--- src/rtl/alu_issue_ctrl.sv ---
// alu_issue_ctrl: issue sequencer between decode and ALU_top.
// Handles operand select, ALU handshake, timeout, branch retire.
module alu_issue_ctrl #(
  parameter int TIMEOUT_CYCLES = 16,
  parameter int ERR_CNT_W      = 8
) (
  input  logic                 soc_clk,
  input  logic                 reset,
  input  logic                 issue_valid,
  output logic                 issue_ready,
  input  logic [5:0]           issue_op,
  input  logic [31:0]          issue_rs1_val,
  input  logic [31:0]          issue_rs2_val,
  input  logic [31:0]          issue_imm,
  input  logic                 issue_use_imm,
  input  logic [4:0]           issue_rd,
  input  logic [31:0]          issue_pc,
  output logic                 dat_ready,
  output logic [31:0]          ALU_dat1,
  output logic [31:0]          ALU_dat2,
  output logic [5:0]           Instruction_from_CU,
  input  logic [31:0]          ALU_out,
  input  logic                 ALU_zero,
  input  logic                 ALU_overflow,
  input  logic                 ALU_con_met,
  input  logic                 ALU_err,
  input  logic                 ALU_ready,
  output logic                 wb_valid,
  input  logic                 wb_ready,
  output logic                 wb_we,
  output logic [4:0]           wb_rd,
  output logic [31:0]          wb_data,
  output logic [2:0]           wb_flags,
  output logic                 br_taken,
  output logic [31:0]          br_target,
  output logic                 wb_err,
  output logic [ERR_CNT_W-1:0] err_count
);

  typedef enum logic [2:0] {
    S_IDLE,
    S_SETUP,
    S_PULSE,
    S_WAIT,
    S_RESP
  } state_t;

  localparam logic [7:0] TMO_LAST = 8'(TIMEOUT_CYCLES - 1);

  state_t      state_q, state_d;
  logic [7:0]  tmo_q;
  logic [31:0] pc_q;
  logic [31:0] imm_q;
  logic [4:0]  rd_q;
  logic        is_br_q;

  logic in_br, in_alu, in_legal;
  logic accept, ret_alu, ret_tmo, wb_fire;

  assign in_br    = issue_op inside {[6'd4:6'd9]};
  assign in_alu   = issue_op inside {[6'd27:6'd36]};
  assign in_legal = in_br || in_alu;

  assign issue_ready = (state_q == S_IDLE);
  assign dat_ready   = (state_q == S_PULSE);
  assign wb_valid    = (state_q == S_RESP);

  assign accept  = issue_valid && issue_ready;
  assign ret_alu = (state_q == S_WAIT) && ALU_ready;
  assign ret_tmo = (state_q == S_WAIT) && !ALU_ready
                && (tmo_q == TMO_LAST);
  assign wb_fire = wb_valid && wb_ready;

  // State register
  always_ff @(posedge soc_clk or negedge reset) begin
    if (!reset) state_q <= S_IDLE;
    else        state_q <= state_d;
  end

  // Next-state logic
  always_comb begin
    state_d = state_q;
    unique case (state_q)
      S_IDLE:
        if (accept) state_d = in_legal ? S_SETUP : S_RESP;
      S_SETUP: state_d = S_PULSE;
      S_PULSE: state_d = S_WAIT;
      S_WAIT:
        if (ret_alu || ret_tmo) state_d = S_RESP;
      S_RESP:
        if (wb_ready) state_d = S_IDLE;
      default: state_d = S_IDLE;
    endcase
  end

  // WAIT-cycle counter, zeroed while the ALU is being pulsed
  always_ff @(posedge soc_clk or negedge reset) begin
    if (!reset)                 tmo_q <= '0;
    else if (state_q == S_WAIT) tmo_q <= tmo_q + 8'd1;
    else                        tmo_q <= '0;
  end

  // Captured operation fields
  always_ff @(posedge soc_clk or negedge reset) begin
    if (!reset) begin
      pc_q    <= '0;
      imm_q   <= '0;
      rd_q    <= '0;
      is_br_q <= 1'b0;
    end else if (accept) begin
      pc_q    <= issue_pc;
      imm_q   <= issue_imm;
      rd_q    <= issue_rd;
      is_br_q <= in_br;
    end
  end

  // ALU operand/opcode registers, live from SETUP to end of WAIT
  always_ff @(posedge soc_clk or negedge reset) begin
    if (!reset) begin
      ALU_dat1            <= '0;
      ALU_dat2            <= '0;
      Instruction_from_CU <= '0;
    end else if (accept && in_legal) begin
      ALU_dat1            <= issue_rs1_val;
      ALU_dat2            <= (in_alu && issue_use_imm)
                           ? issue_imm : issue_rs2_val;
      Instruction_from_CU <= issue_op;
    end else if (ret_alu || ret_tmo) begin
      ALU_dat1            <= '0;
      ALU_dat2            <= '0;
      Instruction_from_CU <= '0;
    end
  end

  // Retire bundle, loaded on entry to RESP and cleared on acceptance
  always_ff @(posedge soc_clk or negedge reset) begin
    if (!reset) begin
      wb_we     <= 1'b0;
      wb_rd     <= '0;
      wb_data   <= '0;
      wb_flags  <= '0;
      br_taken  <= 1'b0;
      br_target <= '0;
      wb_err    <= 1'b0;
    end else if (accept && !in_legal) begin
      wb_we     <= 1'b0;
      wb_rd     <= issue_rd;
      wb_data   <= '0;
      wb_flags  <= '0;
      br_taken  <= 1'b0;
      br_target <= '0;
      wb_err    <= 1'b1;
    end else if (ret_alu) begin
      wb_rd     <= rd_q;
      wb_flags  <= {ALU_overflow, ALU_zero, ALU_con_met};
      wb_err    <= ALU_err;
      if (is_br_q) begin
        wb_we     <= 1'b0;
        wb_data   <= '0;
        br_taken  <= ALU_con_met && !ALU_err;
        br_target <= pc_q + imm_q;
      end else begin
        wb_we     <= (rd_q != 5'd0) && !ALU_err;
        wb_data   <= ALU_out;
        br_taken  <= 1'b0;
        br_target <= '0;
      end
    end else if (ret_tmo) begin
      wb_we     <= 1'b0;
      wb_rd     <= rd_q;
      wb_data   <= '0;
      wb_flags  <= '0;
      br_taken  <= 1'b0;
      br_target <= is_br_q ? (pc_q + imm_q) : '0;
      wb_err    <= 1'b1;
    end else if (wb_fire) begin
      wb_we     <= 1'b0;
      wb_rd     <= '0;
      wb_data   <= '0;
      wb_flags  <= '0;
      br_taken  <= 1'b0;
      br_target <= '0;
      wb_err    <= 1'b0;
    end
  end

  // Saturating count of retired errors
  always_ff @(posedge soc_clk or negedge reset) begin
    if (!reset)
      err_count <= '0;
    else if (wb_fire && wb_err && !(&err_count))
      err_count <= err_count + 1'b1;
  end

endmodule

--- config.mk ---
export PLATFORM = asap7
export DESIGN_NAME = alu_issue_ctrl
export DESIGN_NICKNAME = d
export VERILOG_FILES = /design/src/rtl/alu_issue_ctrl.sv
export SDC_FILE = /design/constraint.sdc
export NUM_CORES = 1
export LEC_CHECK = 0
export ABC_AREA = 1
export ABC_CLOCK_PERIOD_IN_PS = 300
export BUFFER_PORTS_ARGS = -buffer_cell BUFx2_ASAP7_75t_R
export CORE_UTILIZATION = 57
export CORNER = BC
export DETAILED_ROUTE_END_ITERATION = 6
export PLACE_DENSITY = 0.83
export SLEW_MARGIN = 20
export SYNTH_ARGS = -nofsm -noshare
export SYNTH_HDL_FRONTEND = slang
export SYNTH_SLANG_ARGS = --single-unit
--- constraint.sdc ---
# times in ps, capacitances in fF
create_clock -name soc_clk -period 300 [get_ports soc_clk]
set_clock_uncertainty 20 [all_clocks]
set_input_delay 15 -clock soc_clk [delete_from_list [all_inputs] [get_ports soc_clk]]
set_output_delay 15 -clock soc_clk [all_outputs]
set_load 2 [all_outputs]
--- asap7_excerpts/config.mk ---
# From asap7/config.mk (excerpt)
# The design's config.mk overrides what is set with ?=.
export DONT_USE_CELLS          = *x1p*_ASAP7* *xp*_ASAP7*
export DONT_USE_CELLS          += SDF* ICG*
export MIN_ROUTING_LAYER       ?= M2
export MIN_CLK_ROUTING_LAYER   ?= M4
export MAX_ROUTING_LAYER       ?= M7
--- asap7_excerpts/tech.lef ---
# From asap7/lef/asap7_tech_1x_201209.lef (excerpt)
LAYER M2
  TYPE ROUTING ;
  DIRECTION HORIZONTAL ;
  WIDTH 0.018 ;
  PITCH 0.045 0.036 ;
END M2
LAYER M3
  TYPE ROUTING ;
  DIRECTION VERTICAL ;
  PITCH 0.036 ;
  WIDTH 0.018 ;
END M3
LAYER M4
  TYPE ROUTING ;
  DIRECTION HORIZONTAL ;
  PITCH 0.048 ;
  WIDTH 0.024 ;
END M4
LAYER M5
  TYPE ROUTING ;
  DIRECTION VERTICAL ;
  PITCH 0.048 ;
  WIDTH 0.024 ;
END M5
LAYER M6
  TYPE ROUTING ;
  DIRECTION HORIZONTAL ;
  PITCH 0.064 ;
  WIDTH 0.032 ;
END M6
LAYER M7
  TYPE ROUTING ;
  DIRECTION VERTICAL ;
  PITCH 0.064 ;
  WIDTH 0.032 ;
  TYPE ROUTING ;
  DIRECTION VERTICAL ;
END M7
# From asap7/lef/asap7sc7p5t_28_R_1x_220121a.lef (excerpt)
SITE asap7sc7p5t
  CLASS CORE ;
  SIZE 0.054 BY 0.270 ;
END asap7sc7p5t
--- asap7_excerpts/setRC.tcl ---
# From asap7/setRC.tcl (excerpt)
# Resistance in kohm and capacitance in fF, per um of wire. Final timing uses extracted values instead.
set_layer_rc -layer M2 -resistance 4.62311E-02 -capacitance 1.84542E-01
set_layer_rc -layer M3 -resistance 3.63251E-02 -capacitance 1.53955E-01
set_layer_rc -layer M4 -resistance 2.03083E-02 -capacitance 1.89434E-01
set_layer_rc -layer M5 -resistance 1.93005E-02 -capacitance 1.71593E-01
set_layer_rc -layer M6 -resistance 1.18619E-02 -capacitance 1.76146E-01
set_layer_rc -layer M7 -resistance 1.25311E-02 -capacitance 1.47030E-01
set_wire_rc -signal -resistance 3.23151E-02 -capacitance 1.73323E-01
set_wire_rc -clock -resistance 5.13971E-02 -capacitance 1.44549E-01
--- asap7_excerpts/cells.lib ---
/* Parts of the Liberty data used for synthesis and timing (excerpt, values as in the source). It
   holds, for a selection of cell families, the type with the most instances after synthesis of run
   1. Some cells of the worst setup path after synthesis of run 1 are included. Some of that path's
   arcs have their delay table, with only the index points near the path's slews and loads. Of an
   arc's conditions, only those that set its delay on the path are kept. All files have the units
   and conditions of the first. Other cells, attributes and tables are omitted. */
/* asap7/lib/NLDM/asap7sc7p5t_INVBUF_RVT_FF_nldm_220122.lib.gz */
library (asap7sc7p5t_INVBUF_RVT_FF_nldm_211120) {
  delay_model : table_lookup;
  capacitive_load_unit (1,ff);
  leakage_power_unit : "1pW";
  time_unit : "1ps";
  voltage_unit : "1V";
  nom_temperature : 0;
  nom_voltage : 0.77;
  operating_conditions (PVT_0P77V_0C) {
    process : 1;
    temperature : 0;
    voltage : 0.77;
  }
  lu_table_template (delay_template_7x7_x1) {
    variable_1 : input_net_transition;
    variable_2 : total_output_net_capacitance;
  }
  cell (BUFx12f_ASAP7_75t_R) {
    area : 0.26244;
    pin (Y) {
      direction : output;
      function : "A";
      max_capacitance : 368.64;
      timing () {
        related_pin : "A";
        timing_sense : positive_unate;
        timing_type : combinational;
        cell_rise (delay_template_7x7_x1) {
          index_1 ("10, 20, 40");
          index_2 ("5.76, 11.52, 23.04, 46.08");
          values ( \
            "13.2901, 15.1454, 18.3575, 24.2125", \
            "15.7783, 17.655, 20.8807, 26.7487", \
            "19.1883, 21.0962, 24.3763, 30.2871" \
          );
        }
      }
    }
    pin (A) {
      direction : input;
      capacitance : 2.60175;
    }
  }
  cell (INVx1_ASAP7_75t_R) {
    area : 0.04374;
    leakage_power () {
      value : 32.6162;
    }
    pin (Y) {
      direction : output;
      function : "!A";
      max_capacitance : 46.08;
    }
    pin (A) {
      direction : input;
      capacitance : 0.683716;
    }
  }
}
/* asap7/lib/NLDM/asap7sc7p5t_OA_RVT_FF_nldm_211120.lib.gz */
library (asap7sc7p5t_OA_RVT_FF_nldm_211120) {
  lu_table_template (delay_template_7x7_x1) {
    variable_1 : input_net_transition;
    variable_2 : total_output_net_capacitance;
  }
  cell (OAI21x1_ASAP7_75t_R) {
    area : 0.11664;
    leakage_power () {
      value : 91.5746;
    }
    pin (Y) {
      direction : output;
      function : "(!A1 * !A2) + (!B)";
      max_capacitance : 46.08;
    }
    pin (A1) {
      direction : input;
      capacitance : 1.23921;
    }
    pin (A2) {
      direction : input;
      capacitance : 1.07892;
    }
    pin (B) {
      direction : input;
      capacitance : 1.37889;
    }
  }
  cell (OAI22x1_ASAP7_75t_R) {
    area : 0.1458;
    pin (Y) {
      direction : output;
      function : "(!A1 * !A2) + (!B1 * !B2)";
      max_capacitance : 46.08;
      timing () {
        related_pin : "A1";
        timing_sense : negative_unate;
        timing_type : combinational;
        when : "(!A2 * B1 * !B2)";
        cell_fall (delay_template_7x7_x1) {
          index_1 ("10, 20, 40");
          index_2 ("0.72, 1.44, 2.88");
          values ( \
            "8.78707, 10.2902, 13.203", \
            "11.0838, 12.966, 16.2513", \
            "14.056, 16.469, 20.8123" \
          );
        }
      }
    }
    pin (A1) {
      direction : input;
      capacitance : 1.19764;
    }
    pin (A2) {
      direction : input;
      capacitance : 1.33519;
    }
    pin (B1) {
      direction : input;
      capacitance : 1.10439;
    }
    pin (B2) {
      direction : input;
      capacitance : 1.24926;
    }
  }
}
/* asap7/lib/NLDM/asap7sc7p5t_SIMPLE_RVT_FF_nldm_211120.lib.gz */
library (asap7sc7p5t_SIMPLE_RVT_FF_nldm_250407) {
  lu_table_template (delay_template_7x7) {
    variable_1 : input_net_transition;
    variable_2 : total_output_net_capacitance;
  }
  cell (NAND2x1_ASAP7_75t_R) {
    area : 0.08748;
    cell_leakage_power : 73.0228;
    leakage_power () {
      value : 73.0228;
    }
    pin (Y) {
      direction : output;
      function : "(!A) + (!B)";
      max_capacitance : 46.08;
    }
    pin (A) {
      direction : input;
      capacitance : 1.07898;
    }
    pin (B) {
      direction : input;
      capacitance : 1.08055;
    }
  }
  cell (NOR2x1_ASAP7_75t_R) {
    area : 0.08748;
    cell_leakage_power : 45.8729;
    leakage_power () {
      value : 45.8729;
    }
    pin (Y) {
      direction : output;
      function : "(!A * !B)";
      max_capacitance : 46.08;
      timing () {
        related_pin : "B";
        timing_sense : negative_unate;
        timing_type : combinational;
        cell_rise (delay_template_7x7) {
          index_1 ("10, 20, 40");
          index_2 ("1.44, 2.88");
          values ( \
            "9.4301, 13.2457", \
            "11.9025, 16.3684", \
            "15.1058, 20.9371" \
          );
        }
      }
    }
    pin (A) {
      direction : input;
      capacitance : 1.08944;
    }
    pin (B) {
      direction : input;
      capacitance : 1.10419;
    }
  }
}
/* asap7/lib/NLDM/asap7sc7p5t_SEQ_RVT_FF_nldm_220123.lib */
library (asap7sc7p5t_SEQ_RVT_FF_nldm_220123) {
  lu_table_template (delay_template_7x7) {
    variable_1 : input_net_transition;
    variable_2 : total_output_net_capacitance;
  }
  cell (DFFASRHQNx1_ASAP7_75t_R) {
    area : 0.37908;
    leakage_power () {
      value : 190.671;
    }
    pin (QN) {
      direction : output;
      function : "IQN";
      max_capacitance : 46.08;
      timing () {
        related_pin : "CLK";
        timing_sense : non_unate;
        timing_type : rising_edge;
        cell_fall (delay_template_7x7) {
          index_1 ("5, 10");
          index_2 ("0.72, 1.44, 2.88");
          values ( \
            "36.5224, 40.4407, 46.7566", \
            "38.0546, 41.9779, 48.2945" \
          );
        }
      }
    }
    pin (CLK) {
      direction : input;
      capacitance : 0.503152;
    }
    pin (D) {
      direction : input;
      capacitance : 0.623429;
    }
    pin (RESETN) {
      direction : input;
      capacitance : 0.802909;
    }
    pin (SETN) {
      direction : input;
      capacitance : 1.16446;
    }
    ff (IQN,IQNN) {
      clear : "!SETN";
      clocked_on : "CLK";
      next_state : "!D";
      preset : "!RESETN";
    }
  }
}
# Yosys cells after proc, flatten, opt, wreduce, memory -nomap -nowiden
# Cells that the tools add are included.
# Widths: inputs -> output; s select.
# op_classes
order_cmp,4
multipliers,0
n_eq_ne,8
add_sub_neg,3
muxes,40
n_reduce_logical,26
n_shift,0
n_bitwise,0
n_div,0
# ops
cell,n
$mux 32,13
$add 32x32->32,1
$mux 3,8
$mux 5,4
$add 8x1->8 const B,2
$pmux 3 s5,1
$logic_and 1x1->1,14
$mux 6,2
$mux 1,11
$eq 8x4->1 const B,1
$mux 8,1
$reduce_and 8->1,1
$eq 3x2->1 const B,2
$ge 6x3->1 const B,1
$ge 6x5->1 const B,1
$le 6x4->1 const B,1
$le 6x6->1 const B,1
$ne 2x1->1 const B,3
$reduce_bool 5->1,1
$logic_not 1->1,4
$reduce_bool 4->1,1
$eq 3x1->1 const B,1
$eq 3x3->1 const B,1
$logic_not 3->1,1
other kinds (3),4
# totals
regBits,234
input_bits,181
latch_bits,0
mem_bits_ro,0
mem_count,0
mem_bits_rw,0
word_cells,98

# Depth between registers and ports, before layout
# Gate-level depths: netlist of run 1.
# logic_depth
word_depth,6
mapped_depth,12

# Least setup slack after synthesis of run 1
# Ideal clock, no wire load.
# synth_timing
path_type,flip-flop to flip-flop
startpoint,reg tmo_q[0]
endpoint,reg br_target[3]
required_time_ps,273.0
setup_slack_ps,38.1
stages_incl_launch_ff,11
path_buffers,2
period_less_slack_ps,261.9
t_arrival_ps,234.9
path_cell_list,DFFASRHQNx1 > NOR2x1 > AND2x4 > NAND2x2 > OR4x1 > NAND2x2 > NOR2x2 > NAND2x2 > BUFx12f > BUFx12f > OAI22x1
# synth_via
elab_chain_cells,5
elab_cells_between_ends,6
# synth_rtl
item,line_no,rtl
"start, declared",51,logic [7:0] tmo_q;
"start signal, assigned",99,else if (state_q == S_WAIT) tmo_q <= tmo_q + 8'd1;
$eq 8x4->1 *,71,&& (tmo_q == TMO_LAST);
$logic_and 1x1->1 *,71,
$mux 32,169,end else if (ret_tmo) begin
$mux 32,154,end else if (ret_alu) begin
$mux 32,146,end else if (accept && !in_legal) begin
"end signal, assigned",162,br_target <= pc_q + imm_q;
"end signal, assigned",175,br_target <= is_br_q ? (pc_q + imm_q) : '0;
"end, declared",35,"output logic [31:0] br_target,"
# Every way passes the cells marked *; elsewhere a longest branch is shown, timed or not.
# A chain may end at the register's enable or synchronous reset.

# Worst setup path in the final report of run 1
# layout_timing
startpoint,reg state_q[0]
endpoint,reg ALU_dat2[27]
# layout_via
elab_chain_cells,5
elab_cells_between_ends,10
# layout_rtl
item,line_no,rtl
"start, declared",50,"state_t state_q, state_d;"
"start signal, assigned",77,else state_q <= state_d;
$eq 3x2->1,"69, 70",
$logic_and 1x1->1,70,assign ret_tmo = (state_q == S_WAIT) && !ALU_ready
$logic_and 1x1->1,71,
$logic_or 1x1->1,129,end else if (ret_alu || ret_tmo) begin
$reduce_bool 2->1 (no source line),--,
"end signal, assigned",126,ALU_dat2 <= (in_alu && issue_use_imm)
"end, declared",20,"output logic [31:0] ALU_dat2,"
# Several ways; a longest one is shown, not always the timed one.

# Cells and area after synthesis of run 1, for the excerpt's cell types
# synth_cells_by_type
cell,n,total_area_um2
INVx1,335,14.653
DFFASRHQNx1,234,88.705
OAI21x1,159,18.546
NOR2x1,145,12.685
NAND2x1,110,9.623
OAI22x1,92,13.414
BUFx12f,6,1.575
other types (25),454,49.105
total,1535,208.304

# Worst setup path after synthesis of run 1, arc by arc
# Ideal clock, no wire load.
# synth_path_start
path_type,flip-flop to flip-flop
launch_clock_arrival_ps,0.0
# synth_arcs
cell,arc,edges,input_transition_ps,load_cap_fF,cell_delay_ps
DFFASRHQNx1,CLK->QN,rise->fall,0.0,2.82,44.9
NOR2x1,B->Y,fall->rise,26.5,2.43,16.3
AND2x4,A->Y,rise->rise,21.8,3.27,17.4
NAND2x2,B->Y,rise->fall,9.1,3.45,8.5
OR4x1,B->Y,fall->fall,12.4,3.29,33.9
NAND2x2,B->Y,fall->rise,22.6,10.89,25.3
NOR2x2,B->Y,rise->fall,39.3,10.02,26.3
NAND2x2,B->Y,fall->rise,33.0,3.29,16.4
BUFx12f,A->Y,rise->rise,25.2,18.92,20.6
BUFx12f,A->Y,rise->rise,15.1,11.81,16.5
OAI22x1,A1->Y,rise->fall,10.7,0.62,8.7
# synth_path_end
t_arrival_ps,234.9
required_time_ps,273.0
setup_slack_ps,38.1

==> flow_metrics.env, run 1 <==
export IMPL_final_antenna_net_count=0
export IMPL_fin_area_um2=322
export IMPL_layout_commonest_cell="BUFx2"
export IMPL_boundaryPins=337
export IMPL_clock_latency_ps=80
export IMPL_routabilityCongestion=0.608
export IMPL_start_kind="flip-flop"
export IMPL_period_minus_slack_ps=307
export IMPL_clock_power_share_pct=12.5
export IMPL_routedWlPerCell_um=2.77
export IMPL_numClockSinks=234
export IMPL_pwr_density_cell_mw_per_mm2=25300
export IMPL_nets=3255
export IMPL_yosysWarningCount=1
export IMPL_vias_per_cell=7.25
export IMPL_cap_violations=0
export IMPL_synth_area_um2=208
export IMPL_r2r_end="ALU_dat2[27]"
export IMPL_grt_first_pass_wirelength_um=8880
export IMPL_path_max_fanout=21
export IMPL_whs_path_depth=5
export IMPL_synthArstFlopShare_pct=100
export IMPL_port_buffers=336
export IMPL_clk_path_buf_depth=3
export IMPL_p_leak_nw=169
export IMPL_placed_cell_area_um2=243
export IMPL_status="finished with violations"
export IMPL_end_kind="flip-flop"
export IMPL_final_period_utilization_pct=102
export IMPL_yosys_area_share_adder_pct=0.413
export IMPL_syn2layout_area_growth_pct=54.7
export IMPL_cts_tree="done"
export IMPL_hold_slack_ps=-32.5
export IMPL_violations="hold timing, setup timing"
export IMPL_post_route_drc_count=0
export IMPL_firstDrtPassIters=4
export IMPL_synth_top_flop_cell="DFFASRHQNx1"
export IMPL_n_fill_cell=862
export IMPL_setup_viol=16
export IMPL_yosysUniqueCellTypes=32
export IMPL_crit_chain="BUFx3, AND2x2, AND3x4, NAND2x2, INVx2, BUFx6f, OAI21x1, BUFx2, OAI21x1, BUFx2"
export IMPL_vias=23400
export IMPL_r2r_start="state_q[0]"
export IMPL_dp_cells=2185
export IMPL_insertedDiodeCount=0
export IMPL_die_area_um2=446
export IMPL_ir_drop_mv=10.6
export IMPL_wirelength_um=8930
export IMPL_coreArea_um2=360
export IMPL_r2r_slack_ps=-7
export IMPL_cts_buffers=27
export IMPL_syn_instance_count=1535
export IMPL_ys_ff_latch=234
export IMPL_crit_arrival_ps=350
export IMPL_start_util_pct=57.8
export IMPL_synth_seq_area_share_pct=42.6
export IMPL_grt_max_degree=61
export IMPL_fmax_mhz=3260
export IMPL_worst_slew_pin_slew_ps=162
export IMPL_grt_total_usage_pct=15.1
export IMPL_drive_gt1_share_pct=51.6
export IMPL_worstPathRequired_ps=344
export IMPL_gr_total_overflow=0
export IMPL_synth_compound_area_share_pct=24.0
export IMPL_hold_violations=45
export IMPL_synth_xor_area_share_pct=5.62
export IMPL_rows=70
export IMPL_whs_endpoint="pc_q[18]"
export IMPL_slowest_delay_ps=57
export IMPL_clockRootBuffer="BUFx4"
export IMPL_seq_power_share_pct=27.0
export IMPL_hold_class="primary input to flip-flop"
export IMPL_drtIter0Drc=520
export IMPL_stdcell_count=3230
export IMPL_swShare_pct=46.7
export IMPL_critPathKind="flip-flop to flip-flop"
export IMPL_final_cell_mix="BUFx2 (1337), INVx1 (334), DFFASRHQNx1 (234), TIEHIx1 (234), OAI21x1 (159)"
export IMPL_yosys_area_share_simple_pct=16.7
export IMPL_dpl_hpwl_um=3680
export IMPL_rr_worst_depth=10
export IMPL_htree_levels=1
export IMPL_die_h_um=21.1
export IMPL_switchingPower_mw=3.81
export IMPL_grt_pass1_vias=17300
export IMPL_crit_slowest_cell="DFFASRHQNx1"
export IMPL_clk_pin_slew_worst_paths_ps=16
export IMPL_worst_slack_ps=-6.88
export IMPL_slew_violations=0
export IMPL_synth_comb_area_leader="compound AO/OA/AOI/OAI gates"
export IMPL_syn_area_per_cell_um2=0.136
export IMPL_pwr_share_comb_pct=60.5
export IMPL_dieWidth_um=21.1
export IMPL_intPower_mw=4.35
export IMPL_slew_headroom_pct=49.3
export IMPL_hold_path_startpoint="issue_pc[18]"
## power by group through the flow
| stage | sequential (mW) | combinational, mW | clock, mW |
|---|---|---|---|
| floorplan | 1.95 | 3.65 | 0 |
| global placement | 2.13 | 3.99 | 0 |
| detailed placement | 2.14 | 4.03 | 0 |
| CTS | 2.12 | 4.36 | 0.962 |
| global route | 2.21 | 5.04 | 1.03 |
| finish | 2.20 | 4.94 | 1.02 |
## layout make-up
class | instances | area (um2) | area share [%]
tap | 140 | 4.08 | 1.27
clock buffer | 44 | 6.47 | 2.01
timing repair buffer | 1362 | 100 | 31.1
multi-input combinational | 878 | 97.5 | 30.3
tie | 234 | 10.2 | 3.18
clock inverter | 2 | 0.204 | 0.0633
inverter | 336 | 14.7 | 4.57
sequential | 234 | 88.7 | 27.5
## worst max-delay path by stage
stage | startpoint | to | slack, ps | cells past startpoint
CTS | state_q[1] | ALU_dat2[18] | 2 | 10
finish | state_q[0] | ALU_dat2[27] | -7 | 10
floorplan | tmo_q[0] | br_target[3] | 38 | 10
detailed placement | state_q[1] | ALU_dat1[22] | 18 | 9
global placement | state_q[1] | ALU_dat1[14] | 26 | 9
global route | state_q[0] | ALU_dat2[27] | -3 | 10
## per-stage QoR
step | power [mW] | hold slack [ps] | setup TNS, ps | util (%) | setup WS [ps]
6_report | 8.16 | -32.5 | -46.5 | 89.4 | -6.88
5_1_grt | 8.28 | -35.5 | -5.79 | 89.4 | -3.04
4_1_cts | 7.45 | -58.8 | 0 | 78.3 | 1.83
3_5_place_dp | 6.17 | 4.75 | 0 | 67.3 | 18.1
3_3_place_gp | 6.12 | 3.77 | 0 | 67.3 | 25.7
2_1_floorplan | 5.60 | -21.9 | 0 | - | 38.1
## synth_stat cells (2+ instances only)
cell / number / share of area, %
AND2x2: 56 / 2.4
AND3x1: 32 / 1.3
AO21x1: 77 / 3.2
AO32x1: 2 / 0.11
AOI21x1: 49 / 2.7
AOI22x1: 6 / 0.42
BUFx12f: 6 / 0.76
BUFx2: 68 / 2.4
BUFx3: 12 / 0.50
DFFASRHQNx1: 234 / 43
INVx1: 335 / 7.0
MAJx2: 5 / 0.31
NAND2x1: 110 / 4.6
NAND2x2: 4 / 0.28
NAND3x1: 16 / 1.2
NOR2x1: 145 / 6.1
NOR2x2: 2 / 0.14
NOR3x1: 3 / 0.23
OA211x2: 32 / 1.8
OA21x2: 7 / 0.34
OAI21x1: 159 / 8.9
OAI22x1: 92 / 6.4
OR4x1: 3 / 0.15
XNOR2x2: 23 / 1.8
XOR2x2: 50 / 3.8
## registers in the layout, indices dropped and copies added (netlist names), 3 cells and up
| register | count |
|---|---|
| ALU_dat1 | 32 |
| ALU_dat2 | 32 |
| Instruction_from_CU | 6 |
| br_target | 32 |
| err_count | 8 |
| imm_q | 32 |
| pc_q | 32 |
| rd_q | 5 |
| state_q | 3 |
| tmo_q | 8 |
| wb_data | 32 |
| wb_flags | 3 |
| wb_rd | 5 |
## worst max-delay path, delay by kind of cell (launching register included)
family                 cells  cell delay [ps]
flip-flops                 1               57
buffers and inverters      5               88
AND/OR/NAND/NOR            3               71
AO/OA/AOI/OAI              2               23
## metal layers
| metal | vias to the layer above | routed length [um] | global-route usage (%) |
|---|---|---|---|
| M2 | 11700 | 2080 | 32.9 |
| M3 | 3358 | 4590 | 31.9 |
| M1 | 7665 | - | - |
| M6 | 8 | 6 | 0 |
| M5 | 16 | 734 | 3.89 |
| M7 | - | 20 | 0 |
| M4 | 660 | 1500 | 5.24 |
## repair_timing
| item | in CTS | in global routing |
|---|---|---|
| hold endpoints to repair | 459 | 183 |
| endpoints found under the setup margin | 0 | 12 |
| setup buffers | 0 | 8 |
| hold buffers | 450 | 541 |
| resized for setup | 0 | 0 |
## kinds of logic (layout without fill, tap and decap cells)
kind of cell,count (synthesis),after routing
buf+inv,422,1744
fa+ha+maj,6,6
other cells,1,234
simple gates,375,375
compound gates,424,424
flops,234,234
xor+xnor,73,73
Note: power is estimated with default switching activity, not from simulation.
==> run 2: changes to the inputs <==
PLACE_DENSITY = 0.82   (was 0.83)
TNS_END_PERCENT = 20   (was default)
==> run 2 against run 1 <==
Effect of this change:
- the flow finishes with violations (hold timing)
- first-iteration DRC count up 18%
- setup slack better by 8.1 ps
- hold slack worse by 1.9 ps
- routed wire length down 0.78%
- die area unchanged
- utilization up 0.20 points
- critical path depth unchanged
- via count up 0.77%
- non-clock buffer count down 8
- highest routed layer unchanged
==> flow_metrics.env, run 2 (synthesis results as in run 1) <==
export IMPL_syn2layout_area_growth_pct=55.0
export IMPL_fmax_mhz=3350
export IMPL_slew_headroom_pct=51.3
export IMPL_grt_pass1_vias=17100
export IMPL_worst_slack_ps=1.22
export IMPL_pwr_density_cell_mw_per_mm2=25400
export IMPL_die_area_um2=446
export IMPL_die_h_um=21.1
export IMPL_dp_cells=2184
export IMPL_grt_total_usage_pct=15.0
export IMPL_hold_violations=73
export IMPL_start_kind="flip-flop"
export IMPL_ir_drop_mv=9.36
export IMPL_setup_viol=0
export IMPL_firstDrtPassIters=4
export IMPL_crit_chain="NOR2x2, NAND2x2, NOR2x1, INVx2, NAND2x2, INVx2, NAND2x2, BUFx6f, OAI21x1, BUFx2"
export IMPL_whs_path_depth=5
export IMPL_rr_worst_depth=10
export IMPL_clk_path_buf_depth=3
export IMPL_final_antenna_net_count=0
export IMPL_crit_arrival_ps=343
export IMPL_drtIter0Drc=614
export IMPL_period_minus_slack_ps=299
export IMPL_placed_cell_area_um2=243
export IMPL_wirelength_um=8860
export IMPL_final_cell_mix="BUFx2 (1328), INVx1 (333), DFFASRHQNx1 (234), TIEHIx1 (234), OAI21x1 (159)"
export IMPL_nets=3247
export IMPL_gr_total_overflow=0
export IMPL_violations="hold timing"
export IMPL_coreArea_um2=360
export IMPL_cp_common_cell="NAND2x2"
export IMPL_clock_latency_ps=81
export IMPL_path_max_fanout=30
export IMPL_critPathKind="flip-flop to flip-flop"
export IMPL_hold_class="primary input to flip-flop"
export IMPL_crit_slowest_cell="DFFASRHQNx1"
export IMPL_routedWlPerCell_um=2.75
export IMPL_dpl_worst_slack_ps=18.6
export IMPL_worstSetupPathDepth=10
export IMPL_worstPathRequired_ps=344
export IMPL_cts_tree="done"
export IMPL_grt_first_pass_wirelength_um=8810
export IMPL_post_route_drc_count=0
export IMPL_end_kind="flip-flop"
export IMPL_r2r_slack_ps=1
export IMPL_drive_gt1_share_pct=51.5
export IMPL_vias=23600
export IMPL_clk_pin_slew_worst_paths_ps=14
export IMPL_slowest_delay_ps=61
export IMPL_stdcell_count=3223
export IMPL_cap_violations=0
export IMPL_layout_commonest_cell="BUFx2"
export IMPL_port_buffers=336
export IMPL_htree_levels=1
export IMPL_dieWidth_um=21.1
export IMPL_numClockSinks=234
export IMPL_vias_per_cell=7.32
export IMPL_worst_slew_pin_slew_ps=156
export IMPL_rows=70
export IMPL_critical_path_top_delay_family="simple AND/OR/NAND/NOR gates"
export IMPL_tns_ps=0
export IMPL_dpl_hpwl_um=3700
export IMPL_hold_slack_ps=-34.4
export IMPL_insertedDiodeCount=0
export IMPL_p_leak_nw=170
export IMPL_status="finished with violations"
export IMPL_n_fill_cell=881
export IMPL_start_util_pct=57.8
export IMPL_slew_violations=0
export IMPL_cts_buffers=27
export IMPL_boundaryPins=337
export IMPL_fin_area_um2=323
export IMPL_clockRootBuffer="BUFx4"
export IMPL_rsz0062_at_grt="false"
export IMPL_grt_max_degree=67
export IMPL_final_period_utilization_pct=99.6
export IMPL_power_mw=8.22
export IMPL_routabilityCongestion=0.604
export IMPL_critPathBufInv=4
-- run 2: tightest hold or removal path: cells and delay by family --
family / cells / cell delay [ps]
buf+inv: 4 / 49
compound gates: 1 / 14
-- run 2: what timing repair did --
action	4_1_cts	5_1_grt
resized for setup	0	1
setup endpoints to repair	0	18
endpoints found under the hold margin	457	199
hold buffers	448	538
setup buffers	0	4
-- run 2: metal layers --
metal	track usage, %	up-vias	wire length, um
M1	-	7650	-
M2	33.1	11900	2100
M3	31.3	3394	4540
M4	5.41	635	1470
M5	3.73	18	720
M6	0	6	15
M7	0	-	17
-- run 2: power breakdown --
| group | switching, mW | total [mW] | internal [mW] |
|---|---|---|---|
| Combinational | 2.73 | 4.93 | 2.20 |
| Sequential | 0.598 | 2.20 | 1.60 |
| Clock | 0.482 | 1.09 | 0.609 |
| Total | 3.81 | 8.22 | 4.41 |
-- run 2: worst paths after layout --
kind,start,endpoint
min,issue_pc[22],pc_q[22]
max reg2reg,state_q[0],ALU_dat2[25]
max in group asynchronous,reset,state_q[1]
max,state_q[0],ALU_dat2[25]
min reg2reg,br_target[16],br_target[16]
min in group asynchronous,reset,ALU_dat2[27]
-- run 2: stage by stage --
stage / hold WS [ps] / util [%]
global route: -36.8 / 89.6
global placement: 8.34 / 67.4
floorplan: -21.9 / -
finish: -34.4 / 89.6
CTS: -59.8 / 78.5
detailed placement: 8.23 / 67.4
-- run 2: layout make-up --
type | instances | area (um2) | area share [%]
repair buffers | 1354 | 100 | 31.1
multi-input cells | 878 | 97.5 | 30.2
flip-flops and latches | 234 | 88.7 | 27.5
inverters | 336 | 14.7 | 4.56
tie cells | 234 | 10.2 | 3.17
clock buffers | 44 | 7.06 | 2.19
well taps | 140 | 4.08 | 1.26
clock inverters | 3 | 0.262 | 0.0813
==> run 3: changes to the inputs <==
CELL_PAD_IN_SITES_DETAIL_PLACEMENT = 1   (was default)
CELL_PAD_IN_SITES_GLOBAL_PLACEMENT = 1   (was default)
CORE_UTILIZATION = 44   (was 57)
PLACE_DENSITY = 0.81   (was 0.82)
==> run 3 against run 2 <==
Effect of this change:
- the flow finishes with violations (setup timing)
- clock power fell by 9%
- routed wire length grew 6.2%
- first-iteration DRC count decreased by 21%
- highest routed layer is now M5
- via count fell by 5.4%
- die area up 27%
- critical endpoint is now pc_q[27]
- utilization decreased by 23 points
- largest power group unchanged
- critical path depth fell by 4
- sequential power is essentially flat
- cell count shrank 3.8%
- total power fell by 0.69%
- sequential share of layout area increased by 0.89 points
- global-route usage shrank 0.69 points
==> flow_metrics.env, run 3 (synthesis results as in run 1) <==
export IMPL_cap_violations=0
export IMPL_stdcell_count=3102
export IMPL_slowest_delay_ps=62
export IMPL_gr_total_overflow=0
export IMPL_numClockSinks=234
export IMPL_pwr_share_comb_pct=60.8
export IMPL_dpl_worst_slack_ps=15.5
export IMPL_end_kind="flip-flop"
export IMPL_seq_power_share_pct=27.1
export IMPL_hold_path_startpoint="issue_pc[26]"
export IMPL_insertedDiodeCount=0
export IMPL_nets=3116
export IMPL_htree_levels=1
export IMPL_r2r_start="state_q[2]"
export IMPL_hold_class="primary input to flip-flop"
export IMPL_firstDrtPassIters=4
export IMPL_violations="setup timing"
export IMPL_dp_cells=2211
export IMPL_grt_pass1_vias=17700
export IMPL_multi_input_comb_area_um2=97.5
export IMPL_crit_slowest_cell="DFFASRHQNx1"
export IMPL_slew_headroom_pct=39.9
export IMPL_r2r_slack_ps=-4
export IMPL_placed_cell_area_um2=244
export IMPL_drive_gt1_share_pct=49.2
export IMPL_setup_viol=4
export IMPL_switchingPower_mw=3.83
export IMPL_n_fill_cell=3944
export IMPL_clk_path_buf_depth=3
export IMPL_cts_repair_resized=0
export IMPL_wirelength_um=9410
export IMPL_post_route_drc_count=0
export IMPL_cts_tree="done"
export IMPL_crit_arrival_ps=336
export IMPL_crit_chain="AND2x2, AND3x4, BUFx6f, NOR2x1, AO21x1, BUFx2"
export IMPL_grt_total_usage_pct=14.3
export IMPL_final_util_pct=66.7
export IMPL_clock_latency_ps=65
export IMPL_clk_pin_slew_worst_paths_ps=18
export IMPL_layout_commonest_cell="BUFx2"
export IMPL_die_area_um2=564
export IMPL_clock_power_share_pct=12.1
export IMPL_power_mw=8.16
export IMPL_slew_violations=0
export IMPL_worst_slack_ps=-4.11
export IMPL_final_antenna_net_count=0
export IMPL_r2r_end="pc_q[27]"
export IMPL_die_h_um=23.8
export IMPL_status="finished with violations"
export IMPL_final_period_utilization_pct=101
export IMPL_critPathBufInv=2
export IMPL_path_max_fanout=64
export IMPL_coreArea_um2=469
export IMPL_rsz0062_at_grt="false"
export IMPL_dieWidth_um=23.8
export IMPL_grt_first_pass_wirelength_um=10300
export IMPL_fin_area_um2=313
export IMPL_swShare_pct=47.0
export IMPL_rr_worst_depth=6
export IMPL_grt_max_degree=65
export IMPL_intPower_mw=4.33
export IMPL_pwr_density_cell_mw_per_mm2=26100
export IMPL_start_kind="flip-flop"
export IMPL_worst_slew_pin_slew_ps=192
export IMPL_drtIter0Drc=486
export IMPL_hold_slack_ps=0.451
export IMPL_critical_path_top_delay_family="simple AND/OR/NAND/NOR gates"
export IMPL_final_cell_mix="BUFx2 (1199), INVx1 (334), DFFASRHQNx1 (234), TIEHIx1 (234), OAI21x1 (159)"
export IMPL_routabilityCongestion=0.582
export IMPL_port_buffers=336
export IMPL_critPathKind="flip-flop to flip-flop"
export IMPL_hold_violations=0
export IMPL_dpl_hpwl_um=4170
export IMPL_clockRootBuffer="BUFx8"
export IMPL_period_minus_slack_ps=304
export IMPL_p_leak_nw=164
export IMPL_seqCellArea_um2=88.7
export IMPL_vias=22300
export IMPL_syn2layout_area_growth_pct=50.2
export IMPL_worstPathRequired_ps=332
export IMPL_ir_drop_mv=11.3
export IMPL_start_util_pct=44.4
export IMPL_vias_per_cell=7.20
export IMPL_boundaryPins=337
export IMPL_rows=80
export IMPL_tns_ps=-9.55
export IMPL_fmax_mhz=3290
export IMPL_cts_buffers=14
export IMPL_routedWlPerCell_um=3.03
export IMPL_whs_path_depth=7
export IMPL_whs_endpoint="pc_q[26]"
[run 3: cell count changes in the layout (fill, tap and decap cells not counted), moves of 2 or more]
cell / previous run / this run
BUFx2: 1328 / 1199
BUFx8: 29 / 5
BUFx16f: 2 / 12
BUFx3: 18 / 28
BUFx6f: 12 / 8
BUFx4: 3 / 0
INVx4: 0 / 2
[run 3: what timing repair did]
item,in CTS,in global routing
endpoints found under the hold margin,429,175
setup endpoints to repair,0,29
hold buffers,452,412
setup buffers,0,3
[run 3: metal layers]
layer	vias to the layer above	routed length, um	GRT usage, %
M3	2477	4930	30.8
M5	0	464	2.91
M2	12100	2730	31.5
M7	-	0	0
M6	0	0	0
M4	373	1280	4.65
M1	7378	-	-
[run 3: power by group through the flow]
stage / registers, mW / clock network, mW / logic (mW)
after CTS: 2.12 / 0.968 / 4.46
final: 2.21 / 0.988 / 4.96
after floorplan: 1.95 / 0 / 3.65
after detailed placement: 2.14 / 0 / 4.10
after global placement: 2.13 / 0 / 4.06
after global routing: 2.22 / 1.00 / 5.09
[run 3: cell type report]
class | count | area share [%]
Clock buffer | 21 | 1.81
Sequential cell | 234 | 28.4
Clock inverter | 3 | 0.0792
Inverter | 336 | 4.71
Multi-Input combinational cell | 878 | 31.2
Tap cell | 160 | 1.49
Timing Repair Buffer | 1236 | 29.1
Tie cell | 234 | 3.27
[run 3: how the worst max path moves through the flow]
stage / startpoint / endpoint / cells past startpoint
4_1_cts: tmo_q[0] / Instruction_from_CU[4] / 10
5_1_grt: state_q[0] / ALU_dat2[15] / 10
3_3_place_gp: tmo_q[0] / wb_rd[0] / 10
2_1_floorplan: tmo_q[0] / br_target[3] / 10
6_report: state_q[2] / pc_q[27] / 6
3_5_place_dp: tmo_q[0] / wb_rd[2] / 10
[run 3: worst register-to-register path, stage delays in order (launching register included)]
cell	delay [ps]
DFFASRHQNx1	62
AND2x2	31
AND3x4	32
BUFx6f	34
NOR2x1	81
AO21x1	18
BUFx2	15
